===== src/rtl/dm_bus_agent_if.sv =====
// dm_bus_agent_if: req/gnt/rvalid data bus between the MEM-stage agent and the system bridge
interface dm_bus_agent_if;
  logic        bus_req;
  logic [31:0] bus_addr;
  logic        bus_we;
  logic [3:0]  bus_be;
  logic [31:0] bus_wdata;
  logic        bus_gnt;
  logic        bus_rvalid;
  logic [31:0] bus_rdata;
  modport master (
    output bus_req, bus_addr, bus_we, bus_be, bus_wdata,
    input  bus_gnt, bus_rvalid, bus_rdata
  );
  modport slave (
    input  bus_req, bus_addr, bus_we, bus_be, bus_wdata,
    output bus_gnt, bus_rvalid, bus_rdata
  );
endinterface


===== src/rtl/dm_bus_agent.sv =====
// dm_bus_agent: checks MEM-stage accesses for faults and runs them as stalling req/gnt/rvalid bus transactions
module dm_bus_agent #(
  parameter logic [31:0] DM_END       = 32'h0000_2fff,
  parameter logic [31:0] TC0_BASE     = 32'h0000_7f00,
  parameter logic [31:0] TC1_BASE     = 32'h0000_7f10,
  parameter logic [31:0] INT_BASE     = 32'h0000_7f20,
  parameter int          TIMEOUT      = 16,
  parameter int          CNT_W        = $clog2(TIMEOUT + 1),
  parameter logic [3:0]  MEMWORD      = 4'd0,
  parameter logic [3:0]  MEMHALFWORD  = 4'd1,
  parameter logic [3:0]  MEMHALFWORDU = 4'd2,
  parameter logic [3:0]  MEMBYTE      = 4'd3,
  parameter logic [3:0]  MEMBYTEU     = 4'd4
) (
  input  logic                 clk,
  input  logic                 reset,
  input  logic                 mem_valid,
  input  logic [3:0]           MemType,
  input  logic [31:0]          Addr,
  input  logic [31:0]          WD,
  input  logic                 WE,
  input  logic                 requestInt,
  output logic                 stall,
  output logic [31:0]          RD,
  output logic                 rd_valid,
  output logic [4:0]           excCode,
  dm_bus_agent_if.master       bus
);
  typedef enum logic [1:0] {IDLE, REQ, RESP, DONE} state_t;
  state_t             state_q, state_d;
  logic [31:0]        addr_q, addr_d, wdata_q, wdata_d, rdata_q, rdata_d;
  logic [3:0]         type_q, type_d, be_q, be_d;
  logic               we_q, we_d, err_q, err_d;
  logic [CNT_W-1:0]   cnt_q, cnt_d;
  logic               is_half, is_byte, is_tc, in_range, fault, timeout;
  logic [3:0]         be;
  logic [31:0]        wd_sh, ld_ext;
  logic [15:0]        lane;
  assign is_half  = MemType == MEMHALFWORD || MemType == MEMHALFWORDU;
  assign is_byte  = MemType == MEMBYTE || MemType == MEMBYTEU;
  assign is_tc    = Addr[31:4] == TC0_BASE[31:4] || Addr[31:4] == TC1_BASE[31:4];
  assign in_range = Addr <= DM_END || is_tc || Addr[31:2] == INT_BASE[31:2];
  // timers: word-only, offset 0xC absent, offset 0x8 read-only
  assign fault = (!is_half && !is_byte && Addr[1:0] != 2'b00) || (is_half && Addr[0]) || !in_range ||
                 (is_tc && (is_half || is_byte || Addr[3:2] == 2'b11 || (Addr[3:2] == 2'b10 && WE)));
  assign be    = is_byte ? 4'b0001 << Addr[1:0] : is_half ? (Addr[1] ? 4'b1100 : 4'b0011) : 4'b1111;
  assign wd_sh = (is_byte ? {24'b0, WD[7:0]} : is_half ? {16'b0, WD[15:0]} : WD) << {Addr[1:0], 3'b000};
  assign lane   = 16'(rdata_q >> {addr_q[1:0], 3'b000});
  assign ld_ext = type_q == MEMBYTE      ? {{24{lane[7]}}, lane[7:0]} :
                  type_q == MEMBYTEU     ? {24'b0, lane[7:0]} :
                  type_q == MEMHALFWORD  ? {{16{lane[15]}}, lane} :
                  type_q == MEMHALFWORDU ? {16'b0, lane} : rdata_q;
  assign timeout = cnt_q == CNT_W'(TIMEOUT - 1);
  assign bus.bus_addr  = {addr_q[31:2], 2'b00};
  assign bus.bus_we    = we_q;
  assign bus.bus_be    = be_q;
  assign bus.bus_wdata = wdata_q;
  always_comb begin
    state_d     = state_q;
    addr_d      = addr_q;
    type_d      = type_q;
    we_d        = we_q;
    be_d        = be_q;
    wdata_d     = wdata_q;
    rdata_d     = rdata_q;
    err_d       = err_q;
    cnt_d       = cnt_q;
    stall       = 1'b0;
    rd_valid    = 1'b0;
    RD          = 32'b0;
    excCode     = 5'd0;
    bus.bus_req = 1'b0;
    case (state_q)
      IDLE: begin
        excCode = mem_valid && fault ? (WE ? 5'd5 : 5'd4) : 5'd0;
        if (mem_valid && !fault && !requestInt) begin
          state_d = REQ;
          stall   = 1'b1;
          addr_d  = Addr;
          type_d  = MemType;
          we_d    = WE;
          be_d    = WE ? be : 4'b0000;
          wdata_d = WE ? wd_sh : 32'b0;
          err_d   = 1'b0;
          cnt_d   = '0;
        end
      end
      REQ: begin
        stall       = 1'b1;
        bus.bus_req = 1'b1;
        cnt_d       = cnt_q + 1'b1;
        state_d     = timeout ? DONE : bus.bus_gnt ? RESP : REQ;
        err_d       = timeout;
      end
      RESP: begin
        stall   = 1'b1;
        cnt_d   = cnt_q + 1'b1;
        rdata_d = bus.bus_rvalid ? bus.bus_rdata : rdata_q;
        state_d = bus.bus_rvalid || timeout ? DONE : RESP;
        err_d   = !bus.bus_rvalid && timeout;
      end
      DONE: begin
        excCode  = err_q ? 5'd7 : 5'd0;
        rd_valid = !we_q && !err_q;
        RD       = !we_q && !err_q ? ld_ext : 32'b0;
        state_d  = IDLE;
      end
    endcase
  end
  always_ff @(posedge clk) begin
    if (reset) begin
      state_q <= IDLE;
      addr_q  <= '0;
      type_q  <= '0;
      we_q    <= 1'b0;
      be_q    <= '0;
      wdata_q <= '0;
      rdata_q <= '0;
      err_q   <= 1'b0;
      cnt_q   <= '0;
    end else begin
      state_q <= state_d;
      addr_q  <= addr_d;
      type_q  <= type_d;
      we_q    <= we_d;
      be_q    <= be_d;
      wdata_q <= wdata_d;
      rdata_q <= rdata_d;
      err_q   <= err_d;
      cnt_q   <= cnt_d;
    end
  end
endmodule

===== src/flat_wrapper.sv =====
// flat-port wrapper written by rule: the top's interface ports become plain ports
module dm_bus_agent_flat 
#(
  parameter logic [31:0] DM_END       = 32'h0000_2fff,
  parameter logic [31:0] TC0_BASE     = 32'h0000_7f00,
  parameter logic [31:0] TC1_BASE     = 32'h0000_7f10,
  parameter logic [31:0] INT_BASE     = 32'h0000_7f20,
  parameter int          TIMEOUT      = 16,
  parameter int          CNT_W        = $clog2(TIMEOUT + 1),
  parameter logic [3:0]  MEMWORD      = 4'd0,
  parameter logic [3:0]  MEMHALFWORD  = 4'd1,
  parameter logic [3:0]  MEMHALFWORDU = 4'd2,
  parameter logic [3:0]  MEMBYTE      = 4'd3,
  parameter logic [3:0]  MEMBYTEU     = 4'd4
)
  (clk, reset, mem_valid, MemType, Addr, WD, WE, requestInt, stall, RD, rd_valid, excCode, bus_bus_req, bus_bus_addr, bus_bus_we, bus_bus_be, bus_bus_wdata, bus_bus_gnt, bus_bus_rvalid, bus_bus_rdata);
  dm_bus_agent_if bus_i ();
  input  logic clk;
  input  logic reset;
  input  logic mem_valid;
  input  logic [3:0] MemType;
  input  logic [31:0] Addr;
  input  logic [31:0] WD;
  input  logic WE;
  input  logic requestInt;
  output logic stall;
  output logic [31:0] RD;
  output logic rd_valid;
  output logic [4:0] excCode;
  output wire logic [$bits(bus_i.bus_req)-1:0] bus_bus_req;
  output wire logic [$bits(bus_i.bus_addr)-1:0] bus_bus_addr;
  output wire logic [$bits(bus_i.bus_we)-1:0] bus_bus_we;
  output wire logic [$bits(bus_i.bus_be)-1:0] bus_bus_be;
  output wire logic [$bits(bus_i.bus_wdata)-1:0] bus_bus_wdata;
  input wire logic [$bits(bus_i.bus_gnt)-1:0] bus_bus_gnt;
  input wire logic [$bits(bus_i.bus_rvalid)-1:0] bus_bus_rvalid;
  input wire logic [$bits(bus_i.bus_rdata)-1:0] bus_bus_rdata;
  assign bus_bus_req = bus_i.bus_req;
  assign bus_bus_addr = bus_i.bus_addr;
  assign bus_bus_we = bus_i.bus_we;
  assign bus_bus_be = bus_i.bus_be;
  assign bus_bus_wdata = bus_i.bus_wdata;
  assign bus_i.bus_gnt = bus_bus_gnt;
  assign bus_i.bus_rvalid = bus_bus_rvalid;
  assign bus_i.bus_rdata = bus_bus_rdata;
  dm_bus_agent #(.DM_END(DM_END), .TC0_BASE(TC0_BASE), .TC1_BASE(TC1_BASE), .INT_BASE(INT_BASE), .TIMEOUT(TIMEOUT), .CNT_W(CNT_W), .MEMWORD(MEMWORD), .MEMHALFWORD(MEMHALFWORD), .MEMHALFWORDU(MEMHALFWORDU), .MEMBYTE(MEMBYTE), .MEMBYTEU(MEMBYTEU)) u_core (.clk(clk), .reset(reset), .mem_valid(mem_valid), .MemType(MemType), .Addr(Addr), .WD(WD), .WE(WE), .requestInt(requestInt), .stall(stall), .RD(RD), .rd_valid(rd_valid), .excCode(excCode), .bus(bus_i));
endmodule

===== config.mk =====
export PLATFORM = ihp-sg13g2
export DESIGN_NAME = dm_bus_agent_flat
export DESIGN_NICKNAME = d
export VERILOG_FILES = /design/src/rtl/dm_bus_agent_if.sv /design/src/rtl/dm_bus_agent.sv /design/src/flat_wrapper.sv
export SDC_FILE = /design/constraint.sdc
export NUM_CORES = 1
export LEC_CHECK = 0
export ABC_AREA = 1
export BUFFER_PORTS_ARGS = -buffer_cell sg13g2_buf_2
export CORE_ASPECT_RATIO = 0.5
export CORE_MARGIN = 17
export CORE_UTILIZATION = 49
export DETAILED_ROUTE_END_ITERATION = 10
export GPL_TIMING_DRIVEN = 0
export PLACE_DENSITY = 0.79
export REMOVE_ABC_BUFFERS = 1
export SLEW_MARGIN = 25
export SYNTH_ARGS = -nofsm -noshare
export SYNTH_HDL_FRONTEND = slang
export SYNTH_SLANG_ARGS = --single-unit

===== constraint.sdc =====
create_clock -name clk -period 1.3 [get_ports clk]
set_input_delay 0.26 -clock clk [delete_from_list [all_inputs] [get_ports clk]]
set_output_delay 0.26 -clock clk [all_outputs]
set_load 0.02 [all_outputs]

==> flow_metrics.env, run 1 <==
export IMPL_status="finished with violations"
export IMPL_failed_checks="max-fanout violations, negative setup slack"
export IMPL_p_comb_frac=0.048
export IMPL_p_leak_nw=564
export IMPL_drt_iter0_drc=752
export IMPL_start_util=0.513
export IMPL_worstPathArrival_ns=1.65
export IMPL_slew_headroom=0.885
export IMPL_grt_pass1_wl_um=54200
export IMPL_period_needed_ns=1.91
export IMPL_dr_pass1_iters=5
export IMPL_drc=0
export IMPL_slew_violations=0
export IMPL_fanout_violations=1
export IMPL_internal_power_mw=8.59
export IMPL_p_sw_frac=0.175
export IMPL_grt_max_degree=17
export IMPL_cts_hold_buf=0
export IMPL_vias=7954
export IMPL_wl_metal3_um=13700
export IMPL_cts_buffer_depth=3
export IMPL_max_freq_ghz=0.522
export IMPL_p_sw_mw=1.82
export IMPL_holdPathStages=3
export IMPL_ys_ff_latch=113
export IMPL_timing_hold_ws_ns=0.0900
export IMPL_cts_tree="done"
export IMPL_path_cells="buf_8, buf_2, a21oi_1, o21ai_1, nand3_1, nand2_2, inv_2, a21oi_2, buf_8, a21oi_2, buf_8"
export IMPL_die_h_um=149
export IMPL_clockPowerShare=0.499
export IMPL_clk_latency_ns=0.36
export IMPL_pwr_share_seq=0.453
export IMPL_via_per_inst=5.98
export IMPL_diodes=0
export IMPL_critPathKind="register to output port"
export IMPL_dp_final_hpwl_um=25800
export IMPL_gr_total_overflow=0
export IMPL_cts_root_buffer_cell="buf_8"
export IMPL_grt_pass1_vias=7356
export IMPL_drive_gt1_frac=0.418
export IMPL_synthCells=875
export IMPL_final_nets=1425
export IMPL_reg2reg_depth=15
export IMPL_ios=216
export IMPL_synth_avg_cell_area_um2=14.7
export IMPL_syn_area_mm2=0.0129
export IMPL_port_buffers=211
export IMPL_max_stage_delay_ns=0.20
export IMPL_antenna_left=0
export IMPL_power_density_mw_per_mm2=533
export IMPL_tightest_slew_ns=0.287
export IMPL_final_cell_area_mm2=0.0195
export IMPL_numClockSinks=113
export IMPL_max_cap_violations=0
export IMPL_dr_wl_metal4_um=3050
export IMPL_ir_worst_vdd_v=0.00750
export IMPL_coreArea_mm2=0.0250
export IMPL_dp_cells=1203
export IMPL_crit_path_max_fanout=8
export IMPL_finClkSkew_ns=0.00618
export IMPL_taps=0
export IMPL_setup_violations=93
export IMPL_setup_ws_ns=-0.614
export IMPL_timing_critical_path_mode_cell="buf_8"
export IMPL_ys_seq_area_frac=0.431
export IMPL_placed_cell_area_mm2=0.0152
export IMPL_die_width_um=263
export IMPL_fin_crit_sh=1.47
export IMPL_min_delay_path_class="input pin to register"
export IMPL_crit_required_ns=1.04
export IMPL_rows=29
export IMPL_clkTransAtPathRegs_ns=0.02
export IMPL_critPathSlowestCell="dfrbpq_2"
export IMPL_rsz0062_at_grt="yes"
export IMPL_drt_wirelength_per_cell_um=28.9
export IMPL_track_usage=0.120
export IMPL_yosysWarnings=1
export IMPL_gp_congestion=0.512
export IMPL_cts_max_level=5
export IMPL_die_area_mm2=0.0391
export IMPL_setup_worst_path_end_class="output port"
export IMPL_drt_total_wl_um=38500
export IMPL_cts_buffers=49
export IMPL_wl_metal2_um=21600
export IMPL_start_kind="register"
export IMPL_area_delta_synth_final_pct=51.8
export IMPL_ys_types=31
export IMPL_instances_no_fill=1331
export IMPL_antenna_found_initial=0
export IMPL_hold_viol_final=0
## cell usage after synthesis, drive strengths merged
| master | instances | area [um2] |
|---|---|---|
| tielo | 1 | 7.26 |
| o21ai | 75 | 680 |
| dfrbpq | 113 | 5540 |
| nand2b | 5 | 45.4 |
| nand3 | 7 | 63.5 |
| nand4 | 2 | 21.8 |
| a21o | 16 | 203 |
| nor2 | 135 | 1170 |
| nor2b | 16 | 160 |
| a22oi | 13 | 141 |
| nand2 | 141 | 1110 |
| a21oi | 129 | 1290 |
| and3 | 18 | 229 |
| tiehi | 1 | 7.26 |
| inv | 71 | 435 |
| a221oi | 1 | 14.5 |
| buf | 89 | 1080 |
| nand3b | 1 | 12.7 |
| nor3 | 41 | 648 |
## state kept, by name, summed over array words and instances, names as in the netlist
register	count
u_core.bus.bus_we	1
u_core.state_q	2
u_core.err_q	1
u_core.bus.bus_wdata	32
u_core.type_q	4
u_core.cnt_q	5
u_core.addr_q	32
u_core.bus.bus_be	4
u_core.rdata_q	32
## what timing repair did
item / 4_1_cts / 5_1_grt
setup buffers: 44 / 34
resized for setup: 210 / 108
setup endpoints to repair: 128 / 127
pin swaps: 20 / 33
## area by class of cell
cell class,instances,area (um2)
clock inverter,15,81.6
clock buffer,49,1500
sequential,113,5550
multi-input combinational,600,6080
timing repair buffer,366,4930
tie,117,849
fill,916,5540
inverter,71,515
## metrics by stage
stage	power [mW]	setup slack, ns	TNS, ns	util
final	10.4	-0.614	-23.09	0.779
after global routing	10.7	-0.689	-29.37	0.779
after CTS	10.3	-0.472	-18.08	0.736
after detailed placement	5.15	-1.66	-123.27	0.606
after global placement	5.12	-3.58	-309.53	0.580
after floorplan	4.93	-2.06	-164.29	-
## metal layers
layer   vias to the layer above  share of wire  global-route usage
Metal4                        4          0.079             0.00250
Metal1                     3712              -                   -
Metal2                     3742           0.56               0.343
Metal3                      496           0.36               0.159
Metal5                        -         0.0014                   0
## path summary, 6_finish.rpt
kind	startpoint	endpoint	slack, ns
min reg2reg	u_core.addr_q[22]	u_core.addr_q[22]	0.28
max reg2reg	u_core.state_q[0]	u_core.cnt_q[0]	-0.09
max	u_core.addr_q[0]	RD[23]	-0.61
min	Addr[14]	u_core.addr_q[14]	0.09
## power groups by stage
stage | Clock (mW) | Sequential, mW | Combinational (mW)
6_report | 5.20 | 4.71 | 0.496
2_1_floorplan | 0 | 4.75 | 0.180
3_3_place_gp | 0 | 4.75 | 0.372
4_1_cts | 5.17 | 4.71 | 0.438
5_1_grt | 5.41 | 4.71 | 0.539
3_5_place_dp | 0 | 4.75 | 0.401
## critical path, delay by kind of cell, from the launching register on
family | cells | cell delay [ns]
buf+inv | 5 | 0.48
flops | 1 | 0.20
simple gates | 2 | 0.23
compound gates | 4 | 0.37
## cell usage in the layout, fill, tap and decap left out, drive strengths merged, types with 2 or more instances in the layout
cell type,synthesis,routed
nor2,135,135
nor2b,16,16
o21ai,75,75
a21oi,129,129
and3,18,18
buf,89,415
a22oi,13,13
nand2,141,141
nand4,2,2
tiehi,1,113
nand3,7,7
dfrbpq,113,113
a21o,16,16
nand2b,5,5
tielo,1,4
nor3,41,41
inv,71,86
## kinds of logic (layout without fill, tap and decap cells)
logic type | count (synthesis) | in the layout | synth area share
AOI/OAI and AO/OA | 234 | 234 | 0.181
buffers and inverters | 160 | 501 | 0.118
DFF | 113 | 113 | 0.431
and+or+nand+nor | 366 | 366 | 0.269
other | 2 | 117 | 0.00113
Note: power is estimated with default switching activity, not from simulation.
==> inputs of run 2 (changes only) <==
--- a/config.mk
+++ b/config.mk
@@ -9,10 +9,11 @@
 export BUFFER_PORTS_ARGS = -buffer_cell sg13g2_buf_2
 export CORE_ASPECT_RATIO = 0.5
 export CORE_MARGIN = 17
-export CORE_UTILIZATION = 49
+export CORE_UTILIZATION = 50
+export CTS_BUF_LIST = sg13g2_buf_8
 export DETAILED_ROUTE_END_ITERATION = 10
 export GPL_TIMING_DRIVEN = 0
-export PLACE_DENSITY = 0.79
+export PLACE_DENSITY = 0.8
 export REMOVE_ABC_BUFFERS = 1
 export SLEW_MARGIN = 25
 export SYNTH_ARGS = -nofsm -noshare
==> flow_metrics.env, run 2 (synthesized netlist as in run 1, its figures left out) <==
export IMPL_power_density_mw_per_mm2=487
export IMPL_dr_wl_metal4_um=4270
export IMPL_status="finished with violations"
export IMPL_period_needed_ns=1.81
export IMPL_drt_wirelength_per_cell_um=30.3
export IMPL_setup_worst_path_end_class="output port"
export IMPL_clkTransAtPathRegs_ns=0.02
export IMPL_drt_iter0_drc=685
export IMPL_slew_headroom=0.887
export IMPL_numClockSinks=113
export IMPL_clk_latency_ns=0.30
export IMPL_grt_pass1_vias=7473
export IMPL_via_per_inst=6.05
export IMPL_track_usage=0.125
export IMPL_vias=8066
export IMPL_reg2reg_depth=11
export IMPL_cts_buffer_depth=3
export IMPL_tightest_slew_ns=0.284
export IMPL_layout_commonest_cell="buf_2"
export IMPL_ir_worst_vdd_v=0.0152
export IMPL_min_delay_path_class="input pin to register"
export IMPL_fin_crit_sh=1.39
export IMPL_gr_total_overflow=0
export IMPL_port_buffers=211
export IMPL_r2r_end="u_core.type_q[3]"
export IMPL_setup_ws_ns=-0.508
export IMPL_cts_hold_buf=0
export IMPL_crit_required_ns=1.04
export IMPL_final_nets=1427
export IMPL_critPathKind="register to output port"
export IMPL_crit_path_max_fanout=4
export IMPL_post_route_util=0.778
export IMPL_die_area_mm2=0.0384
export IMPL_failed_checks="max-fanout violations, negative setup slack"
export IMPL_antenna_left=0
export IMPL_endpoint="RD[22]"
export IMPL_dr_pass1_iters=5
export IMPL_cts_root_buffer_cell="buf_8"
export IMPL_startpoint="u_core.addr_q[0]"
export IMPL_seq_area_mm2=0.00554
export IMPL_grt_pass1_wl_um=55400
export IMPL_wl_metal3_um=14300
export IMPL_start_kind="register"
export IMPL_n_fill_cell=941
export IMPL_layout_common_cells="buf_2 (204), tiehi (113), dfrbpq_1 (108)"
export IMPL_dp_final_hpwl_um=25800
export IMPL_area_delta_synth_final_pct=50.0
export IMPL_cts_max_level=5
export IMPL_coreArea_mm2=0.0248
export IMPL_setup_violations=114
export IMPL_drive_gt1_frac=0.429
export IMPL_hold_viol_final=0
export IMPL_p_leak_nw=545
export IMPL_fanout_violations=1
export IMPL_gp_congestion=0.523
export IMPL_die_h_um=147
export IMPL_regToRegStartpoint="u_core.state_q[0]"
export IMPL_cts_tree="done"
export IMPL_drc=0
export IMPL_wl_metal2_um=21700
export IMPL_cts_buffers=49
export IMPL_slew_violations=0
export IMPL_ios=216
export IMPL_rows=29
export IMPL_rsz0062_at_grt="yes"
export IMPL_die_width_um=261
export IMPL_multiInputGateArea_mm2=0.00610
export IMPL_start_util=0.519
export IMPL_antenna_found_initial=0
export IMPL_grt_max_degree=17
export IMPL_diodes=0
export IMPL_r2r_slack_ns=-0.02
export IMPL_finClkSkew_ns=0.00642
export IMPL_max_freq_ghz=0.553
export IMPL_drt_total_wl_um=40300
export IMPL_max_cap_violations=0
export IMPL_worstPathArrival_ns=1.55
export IMPL_taps=0
export IMPL_power_total_mw=9.39
-- run 2: per-layer routing --
metal | GRT usage | share of wire | up-vias
Metal1 | - | - | 3714
Metal2 | 0.351 | 0.54 | 3798
Metal3 | 0.162 | 0.35 | 541
Metal4 | 0.0118 | 0.11 | 13
Metal5 | 0 | 0.0033 | -
-- run 2: power by group --
group	switching, mW	internal, mW
clock	1.38	2.79
sequential	0.000118	4.71
combinational	0.311	0.201
-- run 2: how the worst min path moves through the flow --
stage	start	endpoint	slack (ns)	depth (start not counted)
2_1_floorplan	u_core.rdata_q[0]	u_core.rdata_q[0]	0.27	2
5_1_grt	bus_bus_rdata[23]	u_core.rdata_q[23]	0.14	3
3_5_place_dp	u_core.addr_q[27]	u_core.addr_q[27]	0.27	1
3_3_place_gp	u_core.addr_q[17]	u_core.addr_q[17]	0.27	1
4_1_cts	WE	u_core.bus.bus_we	0.15	3
6_report	WE	u_core.bus.bus_we	0.16	3
-- run 2: stage by stage --
stage | hold WS, ns | instances | area [um2] | worst slack (ns) | TNS [ns]
floorplan | 0.267 | 901 | 12600 | -2.06 | -164.29
global placement | 0.273 | 1112 | 14500 | -3.77 | -321.73
detailed placement | 0.275 | 1202 | 15200 | -1.69 | -149.55
CTS | 0.151 | 1317 | 18300 | -0.449 | -21.05
global route | 0.140 | 1333 | 19300 | -0.609 | -36.46
finish | 0.164 | 1333 | 19300 | -0.508 | -31.21
-- run 2: worst max-delay path, stage by stage (launching register included) --
cell      delay [ns]
dfrbpq_2        0.21
buf_8           0.10
inv_8           0.03
buf_16          0.07
nor2_2          0.08
buf_8           0.09
nand2_2         0.05
nand3_1         0.08
nand2_2         0.07
inv_2           0.05
a21oi_2         0.04
buf_8           0.11
buf_8           0.08
a21oi_2         0.09
buf_8           0.10
-- run 2: area by class of cell --
| type | count | area share |
|---|---|---|
| Multi-Input combinational cell | 600 | 0.316 |
| Sequential cell | 113 | 0.288 |
| Timing Repair Buffer | 368 | 0.263 |
| Clock buffer | 49 | 0.0600 |
| Tie cell | 117 | 0.0441 |
| Inverter | 71 | 0.0249 |
| Clock inverter | 15 | 0.00424 |
-- run 2: repair_timing --
item                       4_1_cts  5_1_grt
setup buffers                   66       37
pin swaps                       19       24
setup endpoints to repair      148      143
cloned                           0        0
gates resized for setup        216      111
hold endpoints to repair         0        0
==> inputs of run 3 (changes only) <==
--- a/config.mk
+++ b/config.mk
@@ -9,11 +9,10 @@
 export BUFFER_PORTS_ARGS = -buffer_cell sg13g2_buf_2
 export CORE_ASPECT_RATIO = 0.5
 export CORE_MARGIN = 17
-export CORE_UTILIZATION = 50
+export CORE_UTILIZATION = 35
 export CTS_BUF_LIST = sg13g2_buf_8
 export DETAILED_ROUTE_END_ITERATION = 10
 export GPL_TIMING_DRIVEN = 0
-export PLACE_DENSITY = 0.8
 export REMOVE_ABC_BUFFERS = 1
 export SLEW_MARGIN = 25
 export SYNTH_ARGS = -nofsm -noshare
==> flow_metrics.env, run 3 (synthesized netlist as in run 1, its figures left out) <==
export IMPL_clk_latency_ns=0.30
export IMPL_hp_start="WE"
export IMPL_timing_hold_ws_ns=0.166
export IMPL_die_area_mm2=0.0517
export IMPL_start_kind="register"
export IMPL_dpl_worst_slack_ns=-1.93
export IMPL_clkTransAtPathRegs_ns=0.02
export IMPL_cts_buffers=49
export IMPL_path_cells="buf_8, inv_8, buf_16, nor2_2, buf_8, nand2_1, nand3_1, nand2_2, inv_2, a21oi_2, buf_8, buf_16, a21oi_2, buf_8"
export IMPL_start_util=0.359
export IMPL_slew_violations=0
export IMPL_antenna_found_initial=0
export IMPL_crit_required_ns=1.04
export IMPL_failed_checks="max-fanout violations, negative setup slack"
export IMPL_taps=0
export IMPL_cts_root_buffer_cell="buf_8"
export IMPL_slew_headroom=0.890
export IMPL_max_cap_violations=0
export IMPL_fanout_violations=1
export IMPL_final_nets=1455
export IMPL_worst_path_buf_inv=8
export IMPL_grt_max_degree=17
export IMPL_cts_hold_buf=0
export IMPL_tightest_slew_ns=0.275
export IMPL_numClockSinks=113
export IMPL_setup_worst_path_end_class="output port"
export IMPL_layout_commonest_cell="buf_2"
export IMPL_rsz0062_at_grt="yes"
export IMPL_grt_pass1_wl_um=53700
export IMPL_grt_pass1_vias=7393
export IMPL_via_per_inst=5.56
export IMPL_die_width_um=305
export IMPL_drc=0
export IMPL_max_stage_delay_ns=0.20
export IMPL_ios=216
export IMPL_dp_final_hpwl_um=26700
export IMPL_drt_total_wl_um=36800
export IMPL_reg2reg_depth=11
export IMPL_hold_viol_final=0
export IMPL_regToRegStartpoint="u_core.state_q[0]"
export IMPL_holdPathStages=3
export IMPL_power_density_mw_per_mm2=478
export IMPL_clockPowerShare=0.444
export IMPL_hold_end="u_core.bus.bus_we"
export IMPL_gp_congestion=0.449
export IMPL_layout_common_cells="buf_2 (204), tiehi (113), dfrbpq_1 (105)"
export IMPL_coreArea_mm2=0.0358
export IMPL_critPathSlowestCell="dfrbpq_2"
export IMPL_max_freq_ghz=0.580
export IMPL_p_sw_mw=1.65
export IMPL_r2r_end="u_core.addr_q[11]"
export IMPL_cts_tree="done"
export IMPL_dr_pass1_iters=5
export IMPL_setup_ws_ns=-0.425
export IMPL_period_needed_ns=1.72
export IMPL_gr_total_overflow=0
export IMPL_critPathKind="register to output port"
export IMPL_p_leak_nw=1180
export IMPL_area_delta_synth_final_pct=52.2
export IMPL_track_usage=0.0896
export IMPL_status="finished with violations"
export IMPL_drt_wirelength_per_cell_um=27.0
export IMPL_vias=7569
export IMPL_p_sw_frac=0.176
export IMPL_cpLargestDelayFamily="buffers and inverters"
export IMPL_timing_critical_path_mode_cell="buf_8"
export IMPL_p_comb_frac=0.052
export IMPL_setup_violations=108
export IMPL_cts_buffer_depth=3
export IMPL_finClkSkew_ns=0.00486
export IMPL_fin_crit_sh=1.33
export IMPL_crit_path_max_fanout=8
export IMPL_ir_worst_vdd_v=0.0117
export IMPL_port_buffers=211
export IMPL_drt_iter0_drc=508
export IMPL_worstPathArrival_ns=1.46
export IMPL_r2r_slack_ns=-0.06
export IMPL_pwr_share_seq=0.504
export IMPL_cts_max_level=5
export IMPL_die_h_um=170
export IMPL_antenna_left=0
export IMPL_diodes=0
export IMPL_rows=35
export IMPL_internal_power_mw=7.70
export IMPL_drive_gt1_frac=0.420
export IMPL_min_delay_path_class="input pin to register"
run 3: changes by cell type in the layout (fill, tap and decap cells not counted), sizes merged:
cell / before / now
buf: 417 / 445
run 3: how the worst max path moves through the flow:
stage | slack, ns | depth (start not counted) | from | end
global placement | -3.72 | 11 | Addr[0] | u_core.bus.bus_wdata[17]
floorplan | -2.06 | 10 | Addr[0] | u_core.bus.bus_wdata[16]
global route | -0.53 | 12 | u_core.addr_q[0] | RD[27]
finish | -0.42 | 14 | u_core.addr_q[0] | RD[23]
CTS | -0.44 | 12 | u_core.addr_q[0] | RD[23]
detailed placement | -1.93 | 19 | Addr[0] | u_core.addr_q[13]
run 3: through the flow:
step	setup TNS, ns	power (mW)	std cells	instance area, um2	util
6_report	-22.63	9.35	1361	19600	0.546
3_3_place_gp	-323.45	5.13	1112	14500	0.405
2_1_floorplan	-164.29	4.93	901	12600	-
4_1_cts	-19.30	9.34	1335	18600	0.520
3_5_place_dp	-138.26	5.15	1199	15200	0.423
5_1_grt	-29.20	9.64	1361	19600	0.546
run 3: power groups by stage:
stage | registers [mW] | clock network, mW | logic, mW
final | 4.71 | 4.15 | 0.487
after global routing | 4.71 | 4.40 | 0.535
after global placement | 4.75 | 0 | 0.379
after detailed placement | 4.75 | 0 | 0.403
after CTS | 4.71 | 4.17 | 0.451
after floorplan | 4.75 | 0 | 0.180
run 3: layout make-up:
cell class,instances,area (um2)
clock inverter,15,81.6
multi-input combinational,600,6070
clock buffer,49,1160
timing repair buffer,396,5340
tie,117,849
fill,1964,16300
sequential,113,5550
inverter,71,512
run 3: what timing repair did:
item                                    4_1_cts  5_1_grt
resized for setup                           227      111
setup buffers                                84       57
pin swaps                                    24       39
endpoints found under the setup margin      118      141
run 3: worst reg2reg max path: cells and delay by family, from the launching register on:
kind	cells	stage delay (ns)
buf+inv	7	0.55
flops	1	0.20
simple gates	4	0.46
run 3: routing by layer:
layer	GRT usage	up-vias	wire length (um)
Metal1	-	3784	-
Metal2	0.261	3515	22000
Metal3	0.114	267	12700
Metal4	0.000675	3	2110
Metal5	0	-	18
